[src/rtl/regfile16_bank.sv]
// Sixteen-entry register bank with one write port and a sequential clear engine.
// Optional REGFILE_R0_ZERO_EN hardwires register 0 to zero.
module regfile16_bank #(
    parameter int                 WIDTH   = 16,
    parameter logic [WIDTH-1:0]   CLR_VAL = '0
) (
    input  logic             clk,
    input  logic             rst_n,
    input  logic             wr_en,
    input  logic [3:0]       wr_addr,
    input  logic [WIDTH-1:0] wr_data,
    output logic             wr_ack,
    input  logic             clr_req,
    output logic             busy,
    output logic [WIDTH-1:0] data_out0,
    output logic [WIDTH-1:0] data_out1,
    output logic [WIDTH-1:0] data_out2,
    output logic [WIDTH-1:0] data_out3,
    output logic [WIDTH-1:0] data_out4,
    output logic [WIDTH-1:0] data_out5,
    output logic [WIDTH-1:0] data_out6,
    output logic [WIDTH-1:0] data_out7,
    output logic [WIDTH-1:0] data_out8,
    output logic [WIDTH-1:0] data_out9,
    output logic [WIDTH-1:0] data_out10,
    output logic [WIDTH-1:0] data_out11,
    output logic [WIDTH-1:0] data_out12,
    output logic [WIDTH-1:0] data_out13,
    output logic [WIDTH-1:0] data_out14,
    output logic [WIDTH-1:0] data_out15
);

    typedef enum logic {
        IDLE,
        CLEAR
    } state_t;

    state_t           state_q, state_d;
    logic [3:0]       cnt_q, cnt_d;
    logic             do_wr, do_clr;
    logic [WIDTH-1:0] regs_q [16];

    always_comb begin
        state_d = state_q;
        cnt_d   = cnt_q;
        do_wr   = 1'b0;
        do_clr  = 1'b0;
        unique case (state_q)
            IDLE: begin
                // clear wins over a same-edge write
                if (clr_req) begin
                    state_d = CLEAR;
                    cnt_d   = 4'd0;
                end else if (wr_en) begin
                    do_wr = 1'b1;
                end
            end
            CLEAR: begin
                do_clr = 1'b1;
                cnt_d  = cnt_q + 4'd1;
                if (cnt_q == 4'd15) begin
                    state_d = IDLE;
                end
            end
            default: state_d = IDLE;
        endcase
    end

    always_ff @(posedge clk or negedge rst_n) begin
        if (!rst_n) begin
            state_q <= IDLE;
            cnt_q   <= 4'd0;
            wr_ack  <= 1'b0;
        end else begin
            state_q <= state_d;
            cnt_q   <= cnt_d;
            wr_ack  <= do_wr;
        end
    end

    always_ff @(posedge clk or negedge rst_n) begin
        if (!rst_n) begin
            for (int i = 0; i < 16; i++) begin
                regs_q[i] <= '0;
            end
        end else if (do_clr) begin
            regs_q[cnt_q] <= CLR_VAL;
        end else if (do_wr) begin
            regs_q[wr_addr] <= wr_data;
        end
    end

    assign busy = (state_q == CLEAR);

`ifdef REGFILE_R0_ZERO_EN
    assign data_out0 = '0;
`else
    assign data_out0 = regs_q[0];
`endif
    assign data_out1  = regs_q[1];
    assign data_out2  = regs_q[2];
    assign data_out3  = regs_q[3];
    assign data_out4  = regs_q[4];
    assign data_out5  = regs_q[5];
    assign data_out6  = regs_q[6];
    assign data_out7  = regs_q[7];
    assign data_out8  = regs_q[8];
    assign data_out9  = regs_q[9];
    assign data_out10 = regs_q[10];
    assign data_out11 = regs_q[11];
    assign data_out12 = regs_q[12];
    assign data_out13 = regs_q[13];
    assign data_out14 = regs_q[14];
    assign data_out15 = regs_q[15];

endmodule

[config.mk]
export PLATFORM = ihp-sg13g2
export DESIGN_NAME = regfile16_bank
export DESIGN_NICKNAME = d
export VERILOG_FILES = /design/src/rtl/regfile16_bank.sv
export SDC_FILE = /design/constraint.sdc
export NUM_CORES = 1
export LEC_CHECK = 0
export BUFFER_PORTS_ARGS = -buffer_cell sg13g2_buf_2
export CELL_PAD_IN_SITES_DETAIL_PLACEMENT = 0
export CELL_PAD_IN_SITES_GLOBAL_PLACEMENT = 1
export CORE_UTILIZATION = 47
export CTS_CLUSTER_SIZE = 7
export DETAILED_ROUTE_END_ITERATION = 8
export PLACE_DENSITY_LB_ADDON = 0.1
export SLEW_MARGIN = 20
export SYNTH_ARGS = -nofsm -noshare
export SYNTH_HDL_FRONTEND = slang
export SYNTH_SLANG_ARGS = --single-unit
[constraint.sdc]
create_clock -name clk -period 2.8 [get_ports clk]
set_input_delay 0.14 -clock clk [delete_from_list [all_inputs] [get_ports clk]]
set_output_delay 0.14 -clock clk [all_outputs]
set_load 0.05 [all_outputs]
==> flow_results.org, run 1 <==
** STA
- Setup violations remaining at the end of the flow were counted as 0.
- Setup repair after global routing left no endpoint under its margin.
- Setup slack closes at 983.6 ps.
- The max-fanout violation count was 0.
- Aggregate negative setup slack :: 0 ps
- Transition time of the tightest slew-check pin :: 609.7 ps
- Max-slew violation count :: 0
- After layout, the minimum clock period comes to between 1500 and 2000 ps.
- The hold violation count in the final report was 0.
- Across the routed clock network, the largest skew measured is about 5.3 ps.
- In this run the tightest slew margin relative to its limit is about 76%.
- Timing would allow up to 0.5505 GHz.
- Crit share post-route :: ~65%

** Clock network
- Counting every sink on the clock net gives about 260.
- Clk pin slew, worst setup/hold paths :: about 20 ps
- Insertion delay of the later-clocked pin in the worst-skew pair :: a little over 300 ps
- CTS root buf :: sg13g2_buf_8
- Clock tree synthesis inserted a total of 47 buffers.
- The H-tree was split into 3 levels.
- TritonCTS built the clock tree.
- Total of cells resized after clock tree synthesis :: 0
- The longest clock path from root to sink contains 3 buffers.

** Synthesis
- Summing the sequential cell areas from Yosys gives a little under two thirds of the chip area.
- The synthesized design contains between 200 and 300 register bits.
- Count of different cell masters after synthesis :: 29
- Synthesized netlist cell count :: a little over 1,000
- Synthesized net count :: around 1,000
- After synthesis the cells add up to ~20,000 sq um.
- For this run, the number of Yosys warnings is 1.
- Per-instance average area after synthesis :: around 20 sq um

** Critical path
- Required time at the endpoint of the critical path :: about 3000 ps
- Worst setup path class :: in -> reg
- The worst setup path is launched from a primary input.
- Data arrives at the worst endpoint at just under 2000 ps.
- Crit path capture type :: flip-flop
- Along the worst path, the maximum fanout reaches 8.

** GRT
- Total track usage :: a little under an eighth
- The first global-routing pass estimated ~76 mm of wire.
- The via count of the first global-routing pass is 9,471.
- Entering global routing, the biggest net connects 9 pins.
- The number of antenna violations at the first check in global routing is 0.
- For this run the aggregate overflow at the end of global routing stands at 0.

** Die
- Site Rows :: 54
- Number of top-level pins :: ~280
- Starting Density :: between 40% and 50%
- The design received a total of 0 well taps at floorplan.
- Overall die height :: between 200 and 250 microns
- The die covers about 59,000 sq um.
- Die W :: 242.6 microns
- Core area :: between 40,000 and 50,000 sq um

** Layout
- Utilization of the core after routing :: roughly 60%
- After the last flow step, the layout net total stands at approximately 1,400.
- The number of antenna diodes in the final layout is 0.
- Share of final-layout standard cells stronger than drive strength 1 :: 24.07%
- P&R area growth vs syn :: 22.22%
- Commonest non-fill, non-tap cell in the layout :: sg13g2_buf_2
- In the layout the commonest cells are sg13g2_buf_2 (282), sg13g2_dfrbpq_1 (262), sg13g2_buf_1 (175).

** Job
- Number of maximum-capacitance violations :: 0

** Placement
- IO Port Bufs :: 281
- Summed over all nets, the half-perimeter wirelength after detailed placement is 40.87 mm.
- Post-Place Setup Slack :: about 1100 ps
- Last weighted congestion value of the routability-driven placer :: 0.5699

** Pwr
- Leakage dissipation :: roughly 1300 nW
- VDD sags by at most roughly 0.0035 V.
- Overall power consumption after layout is estimated at 10.34 mW.
- Dividing total power by cell area gives a power density of between 400 and 500 nW/um^2.

** Drt
- After detailed routing, the total wire length is ~52 mm.
- In the detailed route, the total length drawn on Metal4 is 772 microns.
- Metal2 layer wirelength in the final routing :: ~26 mm
- Via count :: between 8,000 and 9,000
- Avg WL per Cell :: 37.27 microns
- The first detailed-routing pass took 4 iterations.
- Post-detailed-route DRC marker count :: 0
- Antenna-violating nets left :: 0
- In this run the top signal layer used is Metal5.
- The routed design uses between 20 and 30 mm of Metal3 wire.
- After detailed routing, the number of vias per cell comes to 6.368.
- For this block, the initial DRC count from the detailed router was 577.

** Min path
- The tightest min-delay check is of the in -> reg type.

** Run status
- The run finished with clean final reports.
worst max-delay path, cell delays in order:
cell                  delay, ps
sg13g2_dlygate4sd3_1        350
sg13g2_buf_2                 90
sg13g2_nor2b_2              150
sg13g2_buf_1                140
sg13g2_buf_1                180
sg13g2_nand4_1              450
sg13g2_buf_1                220
sg13g2_buf_1                150
sg13g2_o21ai_1              110
synth_stat cells:
| master | instances | share of area, % |
|---|---|---|
| sg13g2_dfrbpq_1 | 262 | 63 |
| sg13g2_inv_1 | 21 | 0.56 |
| sg13g2_o21ai_1 | 160 | 7.2 |
| sg13g2_buf_16 | 2 | 0.45 |
| sg13g2_buf_4 | 18 | 1.3 |
| sg13g2_nor3_2 | 1 | 0.081 |
| sg13g2_nand4_1 | 13 | 0.70 |
| sg13g2_or3_1 | 4 | 0.25 |
| sg13g2_nand3b_1 | 2 | 0.13 |
| sg13g2_nand2_1 | 4 | 0.14 |
| sg13g2_xor2_1 | 1 | 0.072 |
| sg13g2_buf_1 | 34 | 1.2 |
| sg13g2_and4_1 | 2 | 0.14 |
| sg13g2_nor2b_2 | 3 | 0.19 |
| sg13g2_nand2b_1 | 33 | 1.5 |
| sg13g2_nand3_1 | 133 | 6.0 |
| sg13g2_a22oi_1 | 19 | 1.0 |
| sg13g2_buf_2 | 63 | 2.8 |
| sg13g2_xnor2_1 | 2 | 0.14 |
| sg13g2_and2_1 | 8 | 0.36 |
| sg13g2_a21o_1 | 96 | 6.0 |
| sg13g2_nor2_2 | 2 | 0.11 |
| sg13g2_or4_1 | 4 | 0.29 |
| sg13g2_nor3_1 | 2 | 0.090 |
| sg13g2_nor2_1 | 83 | 3.0 |
| sg13g2_buf_8 | 9 | 1.0 |
| sg13g2_or2_1 | 5 | 0.22 |
| sg13g2_mux2_1 | 2 | 0.18 |
| sg13g2_nor2b_1 | 34 | 1.5 |
kinds of logic after synthesis:
family                    after synthesis  share of synthesized area [%]
and+or+nand+nor                       333                          14.63
AOI/OAI and AO/OA                     275                          14.21
DFF                                   262                          63.38
buffers and inverters                 147                          7.391
xor gates and xnor gates                3                         0.2150
muxes                                   2                         0.1792
registers in the layout, indices dropped and copies added, names as in the netlist:
name and flops:
busy 1, data_out13 16, data_out12 16, cnt_q 4, data_out0 16, data_out14 16
data_out8 16, data_out7 16, data_out11 16, data_out5 16, data_out2 16, data_out6 16
data_out15 16, data_out9 16, data_out1 16, data_out10 16, data_out3 16, wr_ack 1
data_out4 16
per-layer routing:
metal / vias up / track usage (%)
Metal1: 4472 / -
Metal2: 4349 / 26.35
Metal3: 118 / 20.19
Metal4: 2 / 0
Metal5: - / 0
cell type report:
type,count,area [sq um]
multi-input cells,613,5920
clock inverters,1,10.89
fillers,2205,17480
flip-flops and latches,262,12840
repair buffers,458,3845
clock buffers,49,2027
inverters,21,114.3
metrics by stage:
stage	hold slack [ps]	area, sq um	cells
after floorplan	226.5	20250	1022
after global placement	276.5	22700	1353
after detailed placement	279.9	22700	1353
after CTS	42.51	24750	1404
after global routing	28.75	24750	1404
final	63.72	24750	1404
report_power, final:
group,internal [mW],switching [mW]
sequential,5.37,0.106
clock,2.31,1.15
combinational,0.379,1.03
repair_timing:
| action | 4_1_cts | 5_1_grt |
|---|---|---|
| hold endpoints to repair | 1 | 0 |
| setup buffers | 0 | 0 |
| endpoints found under the setup margin | 0 | 0 |
| hold buffers | 1 | 0 |
path summary, 6_finish.rpt:
| check | start | cells after the start | slack [ps] | end |
|---|---|---|---|---|
| min in group asynchronous | rst_n | 2 | 190 | data_out3[4] |
| worst min-delay path | clr_req | 2 | 60 | busy |
| worst min register to register | data_out7[14] | 2 | 290 | data_out7[14] |
| worst max-delay path | wr_en | 9 | 980 | data_out5[15] |
| max in group asynchronous | rst_n | 5 | 1770 | data_out1[10] |
| worst max register to register | busy | 8 | 1090 | data_out6[3] |
(Power assumes the default switching activity.)
==> inputs of run 2 (changes only) <==
--- a/config.mk
+++ b/config.mk
@@ -8,7 +8,7 @@
 export BUFFER_PORTS_ARGS = -buffer_cell sg13g2_buf_2
 export CELL_PAD_IN_SITES_DETAIL_PLACEMENT = 0
 export CELL_PAD_IN_SITES_GLOBAL_PLACEMENT = 1
-export CORE_UTILIZATION = 47
+export CORE_UTILIZATION = 44
 export CTS_CLUSTER_SIZE = 7
 export DETAILED_ROUTE_END_ITERATION = 8
 export PLACE_DENSITY_LB_ADDON = 0.1
==> constraint.sdc (replaced) <==
create_clock -name clk -period 1.7 [get_ports clk]
set_input_delay 0.085 -clock clk [delete_from_list [all_inputs] [get_ports clk]]
set_output_delay 0.085 -clock clk [all_outputs]
set_load 0.05 [all_outputs]
==> run 2 against run 1 <==
Cell area up 1.2%. Combinational power up 68%. Clock skew up 1.4 ps. Global-route usage down 0.65 points. Critical path type unchanged. Critical endpoint is now data_out3[9]. Largest power group unchanged.
==> flow_results.org, run 2 (synthesized netlist as in run 1, its figures left out) <==
** Run status
- The flow ran to the end, and the final reports show no timing, DRC or antenna violations.

** Clock network
- The tree is rooted in a sg13g2_buf_8.
- TritonCTS built the clock tree.
- Clk pin slew, worst setup/hold paths :: 20 ps (about the same)
- Total of cells resized after clock tree synthesis :: 0 (unchanged)
- TritonCTS buffer count :: 47 (unchanged)
- Insertion delay of the later-clocked pin in the worst-skew pair :: 310 ps (about the same)
- The number of H-tree branching levels came to 3 (unchanged).
- The buffer depth of the longest clock path came to 3 (unchanged).
- The number of sinks handled by clock tree synthesis was 262 (unchanged).

** Die
- Core area :: 45,320 sq um (+7.3%)
- The die width is 249.5 microns (+2.9%).
- Overall die height :: 249.5 microns (+2.9%)
- Tapcells inserted :: 0 (unchanged)
- Site Rows :: 56 (+3.7%)
- Number of top-level pins :: 282 (unchanged)
- Die Area :: 62,270 sq um (+5.8%)
- Starting Density :: 44.69% (-3.3 points)

** GRT
- The largest net degree at the start of global routing came to 9 (unchanged).
- Initial antenna violation count :: 0 (unchanged)
- GR Overflow Total :: 0 (unchanged)
- The global-route usage over all layers is 10.86% (-0.65 points).
- Via count of the first global-routing pass :: 9,451 (-0.21%)
- Wire length of the first global-routing pass :: 75.48 mm (about the same)

** Drt
- Post-detailed-route DRC marker count :: 0 (unchanged)
- Via count :: 8,896 (-0.50%)
- The wire length after detailed routing is 52.28 mm (about the same).
- The wire length on Metal4 is 528 microns (-32%).
- Post-DR vias/cell :: 6.234 (-2.1%)
- Number of detailed-route iterations in the first pass :: 4 (unchanged)
- In this run the top signal layer used is Metal5.
- Metal2 layer wirelength in the final routing :: 27.29 mm (+5.8%)
- The sum of Metal3 wire segment lengths after detailed routing came to 24.44 mm (-5.2%).
- Antenna-violating nets left :: 0 (unchanged)
- The first-iteration detailed-routing DRC count came to 404 (-30%).
- The average wire length per cell after detail routing was 36.64 microns (-1.7%).

** Placement
- Placement-stage cell area :: 23,000 sq um (+1.3%)
- The final weighted congestion of routability-driven global placement was 0.5530 (-3.0%).
- The count of port buffers added during placement is 281 (unchanged).
- The number of cells after detailed placement was 1,376 (+1.7%).
- The HPWL after detailed placement came to 40.98 mm (+0.29%).

** Layout
- Commonest cells after routing, fill and taps aside :: sg13g2_buf_2 (295), sg13g2_dfrbpq_1 (262), sg13g2_buf_1 (175)
- The number of diodes added for antenna fixing came to 0 (unchanged).
- P&R area growth vs syn :: 23.70%
- The count of nets after finishing was 1,450 (+1.6%).
- Share of final-layout standard cells stronger than drive strength 1 :: 25.30% (+1.2 points)
- The final non-filler cell total was 1,427 (+1.6%).
- The library cell used most frequently in the layout, excluding fill and tap cells, is sg13g2_buf_2.
- Fill cell count :: 2,455 (+11%)
- The cell area after layout came to 25,050 sq um (+1.2%).

** Pwr
- The combinational power share came to 13.9% (+0.3 points).
- Sequential Power Share :: 52.9% (about the same)
- Leakage dissipation :: 1439 nW (+14%)
- The post-layout total power was 17.07 mW (+65%).
- The internal power is 13.31 mW (+65%).
- The power density over the cells is 681.3 nW/um^2 (+63%).
- Switching pwr :: 3.758 mW (+65%)
- The worst-case vdd ir drop came to 0.007488 V (+110%).
- The switching share of power was 22.02% (-0.070 points).
- Part of the power in the clock network :: 33.2% (-0.2 points)

** Critical path
- The setup path with the least slack is of type in -> reg.
- The worst setup path is captured at a flip-flop.
- CP startpoint kind :: primary input
- The highest net fanout along the worst path is 8 (unchanged).
- The worst path arrival time is 1710 ps (-270 ps).
- Required time at the endpoint of the critical path :: 1890 ps (-1070 ps)

** Job
- Number of maximum-capacitance violations :: 0 (unchanged)

** STA
- The hold violation count in the final report was 0 (unchanged).
- The setup-violating endpoint count in the final report was 0 (unchanged).
- Crit share post-route :: approximately nine tenths
- Clock skew :: 6.657 ps (+1.370 ps)
- Final critical-path required period :: around 1500 ps
- Setup repair after global routing left no endpoint under its margin.
- Static timing analysis puts the maximum clock frequency at approximately 0.65 GHz.
- The headroom to the max-slew limit was 86.03% (+10 points).
- The slew at the pin closest to its max-slew limit is 350.4 ps (-259.3 ps).
- The final hold slack was 51.59 ps (-12.14 ps).
- The count of pins over their slew limit is 0 (unchanged).
- The aggregate negative setup slack was 0 ps (unchanged).
- The max-fanout violation count is 0 (unchanged).

** Min path
- The min-delay analysis places its worst path in the category in -> reg.
[run 2: worst paths after layout]
kind / startpoint / end / slack (ps) / cells past startpoint
max: wr_en / data_out3[9] / 170 / 9
min: clr_req / busy / 50 / 2
max reg2reg: busy / data_out7[9] / 270 / 6
min reg2reg: data_out6[3] / data_out6[3] / 280 / 2
max in group asynchronous: rst_n / data_out7[0] / 1000 / 4
min in group asynchronous: rst_n / data_out14[13] / 180 / 2
[run 2: final cells by class]
class	instances	area, sq um	area share [%]
Clock buffer	49	2027	8.090
Multi-Input combinational cell	613	5920	23.63
Sequential cell	262	12840	51.24
Timing Repair Buffer	481	4144	16.54
Inverter	21	114.3	0.4563
Clock inverter	1	10.89	0.04346
[run 2: timing repair]
| item | CTS | global route |
|---|---|---|
| hold buffers | 1 | 0 |
| endpoints found under the hold margin | 1 | 0 |
| setup buffers | 0 | 0 |
[run 2: worst max-delay path: stages]
cell	delay (ps)
sg13g2_dlygate4sd3_1	370
sg13g2_buf_2	90
sg13g2_nor2b_2	180
sg13g2_buf_1	170
sg13g2_nand4_1	250
sg13g2_buf_1	210
sg13g2_buf_1	180
sg13g2_nor2_1	90
sg13g2_a21o_1	90
[run 2: stage by stage]
step | util, % | setup slack, ps
2_1_floorplan | - | 441.8
3_3_place_gp | 50.75 | 282.0
3_5_place_dp | 50.75 | 220.9
4_1_cts | 55.28 | 165.1
5_1_grt | 55.28 | 69.42
6_report | 55.28 | 172.7
[run 2: per-layer routing]
metal   vias up  global-route usage (%)
Metal1     4531                       -
Metal2     4263                   25.98
Metal3       95                   18.18
Metal4        7                       0
Metal5        -                       0
[run 2: power by group through the flow]
| stage | registers, mW | logic [mW] | clock network (mW) |
|---|---|---|---|
| detailed placement | 9.10 | 2.38 | 0 |
| global placement | 9.10 | 2.37 | 0 |
| floorplan | 9.51 | 1.19 | 0 |
| finish | 9.03 | 2.37 | 5.67 |
| CTS | 9.03 | 2.39 | 5.70 |
| global route | 9.06 | 2.58 | 5.92 |
==> inputs of run 3 (changes only) <==
--- a/config.mk
+++ b/config.mk
@@ -6,11 +6,13 @@
 export NUM_CORES = 1
 export LEC_CHECK = 0
 export BUFFER_PORTS_ARGS = -buffer_cell sg13g2_buf_2
+export CAP_MARGIN = 15
 export CELL_PAD_IN_SITES_DETAIL_PLACEMENT = 0
 export CELL_PAD_IN_SITES_GLOBAL_PLACEMENT = 1
-export CORE_UTILIZATION = 44
+export CORE_UTILIZATION = 47
 export CTS_CLUSTER_SIZE = 7
 export DETAILED_ROUTE_END_ITERATION = 8
+export MAX_ROUTING_LAYER = Metal4
 export PLACE_DENSITY_LB_ADDON = 0.1
 export SLEW_MARGIN = 20
 export SYNTH_ARGS = -nofsm -noshare
==> constraint.sdc (replaced) <==
create_clock -name clk -period 1.8 [get_ports clk]
set_input_delay 0.09 -clock clk [delete_from_list [all_inputs] [get_ports clk]]
set_output_delay 0.09 -clock clk [all_outputs]
set_load 0.05 [all_outputs]
==> run 3 against run 2 <==
Worst setup slack improved by 170 ps. Clock-buffer cell count did not move. Hold slack got worse by 28 ps. Sequential power fell by 5.5%. Die area fell by 5.5%. Core utilization rose by 3.8 points. Register-to-register slack improved by 110 ps. Global-route usage rose by 4.7 points. Flip-flop and latch count did not move. Sequential share of layout area rose by 0.18 points.
==> flow_results.org, run 3 (synthesized netlist as in run 1, its figures left out) <==
** Pwr
- The switching share of power was 22.08% (+0.062 points).
- Internal power component :: 12.55 mW (-5.7%)
- The leakage power of the design is 1254 nW (-13%).
- The switching power total came to 3.556 mW (-5.4%).
- The share of power burned in registers came to 52.9% (about the same).
- The proportion of power drawn by the clock network came to 33.3% (about the same).
- The combinational power share came to 13.8% (about the same).
- The power density over the cells was 645.2 nW/um^2 (-5.3%).
- The worst-case vdd ir drop is 0.01331 V (+78%).

** Critical path
- In this design, the critical path's most frequently occurring cell is sg13g2_buf_1.
- Register-to-register setup slack :: 380 ps (+110 ps)
- STA classifies the critical path endpoint as an output pin.
- Crit path DAT :: 1360 ps (-350 ps)
- Highest net fanout along the worst path :: 7 (-1)
- Largest stage delay on the critical path :: 230 ps (-140 ps)
- Walking the worst path, the cells encountered are buf_1 -> buf_1 -> buf_1 -> buf_1 -> buf_2.
- Required time at the endpoint of the critical path :: 1710 ps (-180 ps)
- Reg2reg end :: data_out9[5]
- In this design, the largest share of critical-path delay is due to buffers and inverters.
- The number of buffers and inverters on the critical path is 5 (unchanged).
- CP startpoint kind :: flip-flop
- Startpoint of the lowest-slack register-to-register path :: busy
- Number of cells on the critical path :: 5 (-4)
- Slowest library cell on the worst path :: sg13g2_dfrbpq_1
- Worst-case reg-to-reg path depth :: 6 (unchanged)
- Worst setup path class :: reg -> out

** Layout
- Post-layout instance area :: 24,960 sq um (-0.35%)
- Fill cell count :: 2,193 (-11%)
- The storage element area came to 12,840 sq um (unchanged).
- Total number of nets in the final design :: 1,449 (-0.069%)
- The share of final-layout standard cells stronger than drive strength 1 is 24.68% (-0.61 points).
- P&R area growth vs syn :: 23.26%
- The area of combinational cells with multiple inputs is 5920 sq um (unchanged).
- Leaving out fill and tap cells, the most frequent cell in the layout is sg13g2_buf_2.
- The top cell types in the final layout, fill and taps aside, are sg13g2_buf_2 (293), sg13g2_dfrbpq_1 (262), sg13g2_buf_1 (183).
- # diodes :: 0 (unchanged)

** Clock network
- The number of sinks handled by clock tree synthesis came to 262 (unchanged).
- H-tree lvl count :: 3 (unchanged)
- Insertion delay of the later-clocked pin in the worst-skew pair :: 310 ps (about the same)
- Maximum number of buffers from clock root to sink :: 3 (unchanged)
- TritonCTS buffer count :: 47 (unchanged)
- TritonCTS built the clock tree.
- CTS root buf :: sg13g2_buf_8
- The clock-pin transition on the worst setup and hold timing paths is 20 ps (about the same).

** STA
- Maximum frequency from static timing analysis :: slightly below 0.7 GHz
- Pins over their fanout limit :: 0 (unchanged)
- Clock skew :: 10.78 ps (+4.125 ps)
- The headroom to the max-slew limit came to 81.26% (-4.8 points).
- The slew at the pin closest to its max-slew limit was 469.9 ps (+119.5 ps).
- The routed design could run at a clock period as short as 1453 ps.
- The hold violation count in the final report was 0 (unchanged).
- RSZ-0062 raised after global routing :: false
- The count of pins over their slew limit was 0 (unchanged).
- Final setup violating endpoints :: 0 (unchanged)
- Crit share post-route :: 80.71%
- Aggregate negative setup slack :: 0 ps (unchanged)

** Placement
- The placed instance area came to 22,910 sq um (-0.39%).
- IO Port Bufs :: 281 (unchanged)
- Last weighted congestion value of the routability-driven placer :: 0.6926 (+25%)
- Sum of net half-perimeters after detailed placement :: 40.07 mm (-2.2%)

** Die
- The tap cell count is 0 (unchanged).
- Overall die height :: 242.6 microns (-2.8%)
- The total core area was 42,230 sq um (-6.8%).
- Site Rows :: 54 (-3.6%)
- The die width came to 242.6 microns (-2.8%).
- Starting Density :: 47.96% (+3.3 points)
- The total I/O pin count is 282 (unchanged).
- Die Area :: 58,850 sq um (-5.5%)

** Drt
- The final routed DRC violation total was 0 (unchanged).
- Number of detailed-route iterations in the first pass :: 4 (unchanged)
- The wire length on Metal4 is 802 microns (+52%).
- The wire length after detailed routing came to 51.47 mm (-1.6%).
- The wire length on Metal2 was 25.30 mm (-7.3%).
- The sum of Metal3 wire segment lengths after detailed routing was 25.36 mm (+3.8%).
- The average wire length per cell after detail routing was 36.09 microns (-1.5%).
- The first-iteration detailed-routing DRC count was 444 (+9.9%).
- Uppermost layer routed :: Metal4
- The via density per instance is 6.326 (+1.5%).
- Via count :: 9,021 (+1.4%)
- Antenna-violating nets left :: 0 (unchanged)

** GRT
- Total track usage :: 15.57% (+4.7 points)
- The via count of the first global-routing pass is 9,473 (+0.23%).
- The first-pass GRT wire length was 74.25 mm (-1.6%).
- GR Overflow Total :: 0 (unchanged)
- The largest net degree at the start of global routing is 9 (unchanged).
- Initial antenna violation count :: 0 (unchanged)

** Min path
- Class of the most critical hold timing path :: in -> reg
- The worst hold path stage count was 4 (+2).
- Startpoint of the worst hold path :: wr_data[6]
- The worst hold path terminates at data_out3[6].

** Run status
- The flow ran to the end, and the final reports show no timing, DRC or antenna violations.

** Job
- The max-cap check violation count came to 0 (unchanged).
[run 3: cell count changes in the layout (fill, tap and decap cells not counted)]
cell          before  now
sg13g2_buf_1     175  183
sg13g2_buf_2     295  293
sg13g2_buf_4       6    2
sg13g2_buf_8      13   10
[run 3: layout make-up]
type,count,area share [%]
Sequential cell,262,51.42
Multi-Input combinational cell,613,23.72
Timing Repair Buffer,480,16.25
Clock buffer,49,8.119
Inverter,21,0.4579
Clock inverter,1,0.04361
[run 3: repair_timing]
item | in CTS | in global routing
hold endpoints to repair | 1 | 0
gates resized for setup | 0 | 0
setup buffers | 0 | 0
hold buffers | 1 | 0
[run 3: layer usage]
layer	track usage (%)	up-vias
Metal5	-	-
Metal4	0.09648	0
Metal3	19.78	104
Metal2	25.68	4394
Metal1	-	4523
[run 3: worst reg2reg max path: cells and delay by family (launching register included)]
| family | cells | stage delay (ps) |
|---|---|---|
| AND/OR/NAND/NOR | 2 | 340 |
| AO/OA/AOI/OAI | 1 | 110 |
| flip-flops | 1 | 230 |
| buffers and inverters | 3 | 620 |
[run 3: power groups by stage]
stage               logic, mW  clock network (mW)  registers (mW)
finish                   2.22                5.36            8.53
global route             2.40                5.59            8.55
CTS                      2.23                5.38            8.53
detailed placement       2.22                   0            8.59
global placement         2.20                   0            8.59
floorplan                1.13                   0            8.98
[run 3: stage by stage]
| step | hold WS (ps) | total power [mW] | instances | util, % | worst slack, ps |
|---|---|---|---|---|---|
| 3_5_place_dp | 259.6 | 10.81 | 1375 | 54.25 | 383.9 |
| 5_1_grt | 0.7644 | 16.54 | 1426 | 59.11 | 219.7 |
| 3_3_place_gp | 262.7 | 10.79 | 1375 | 54.25 | 401.1 |
| 6_report | 23.50 | 16.11 | 1426 | 59.11 | 347.1 |
| 2_1_floorplan | 176.5 | 10.11 | 1022 | - | 541.8 |
| 4_1_cts | 4.731 | 16.13 | 1426 | 59.11 | 323.0 |
[run 3: worst max path at each step]
stage,slack [ps],start,endpoint
detailed placement,380,busy,data_out5[1]
global placement,400,busy,data_out12[1]
global route,220,busy,busy
floorplan,540,busy,data_out1[10]
CTS,320,busy,busy
finish,350,busy,busy
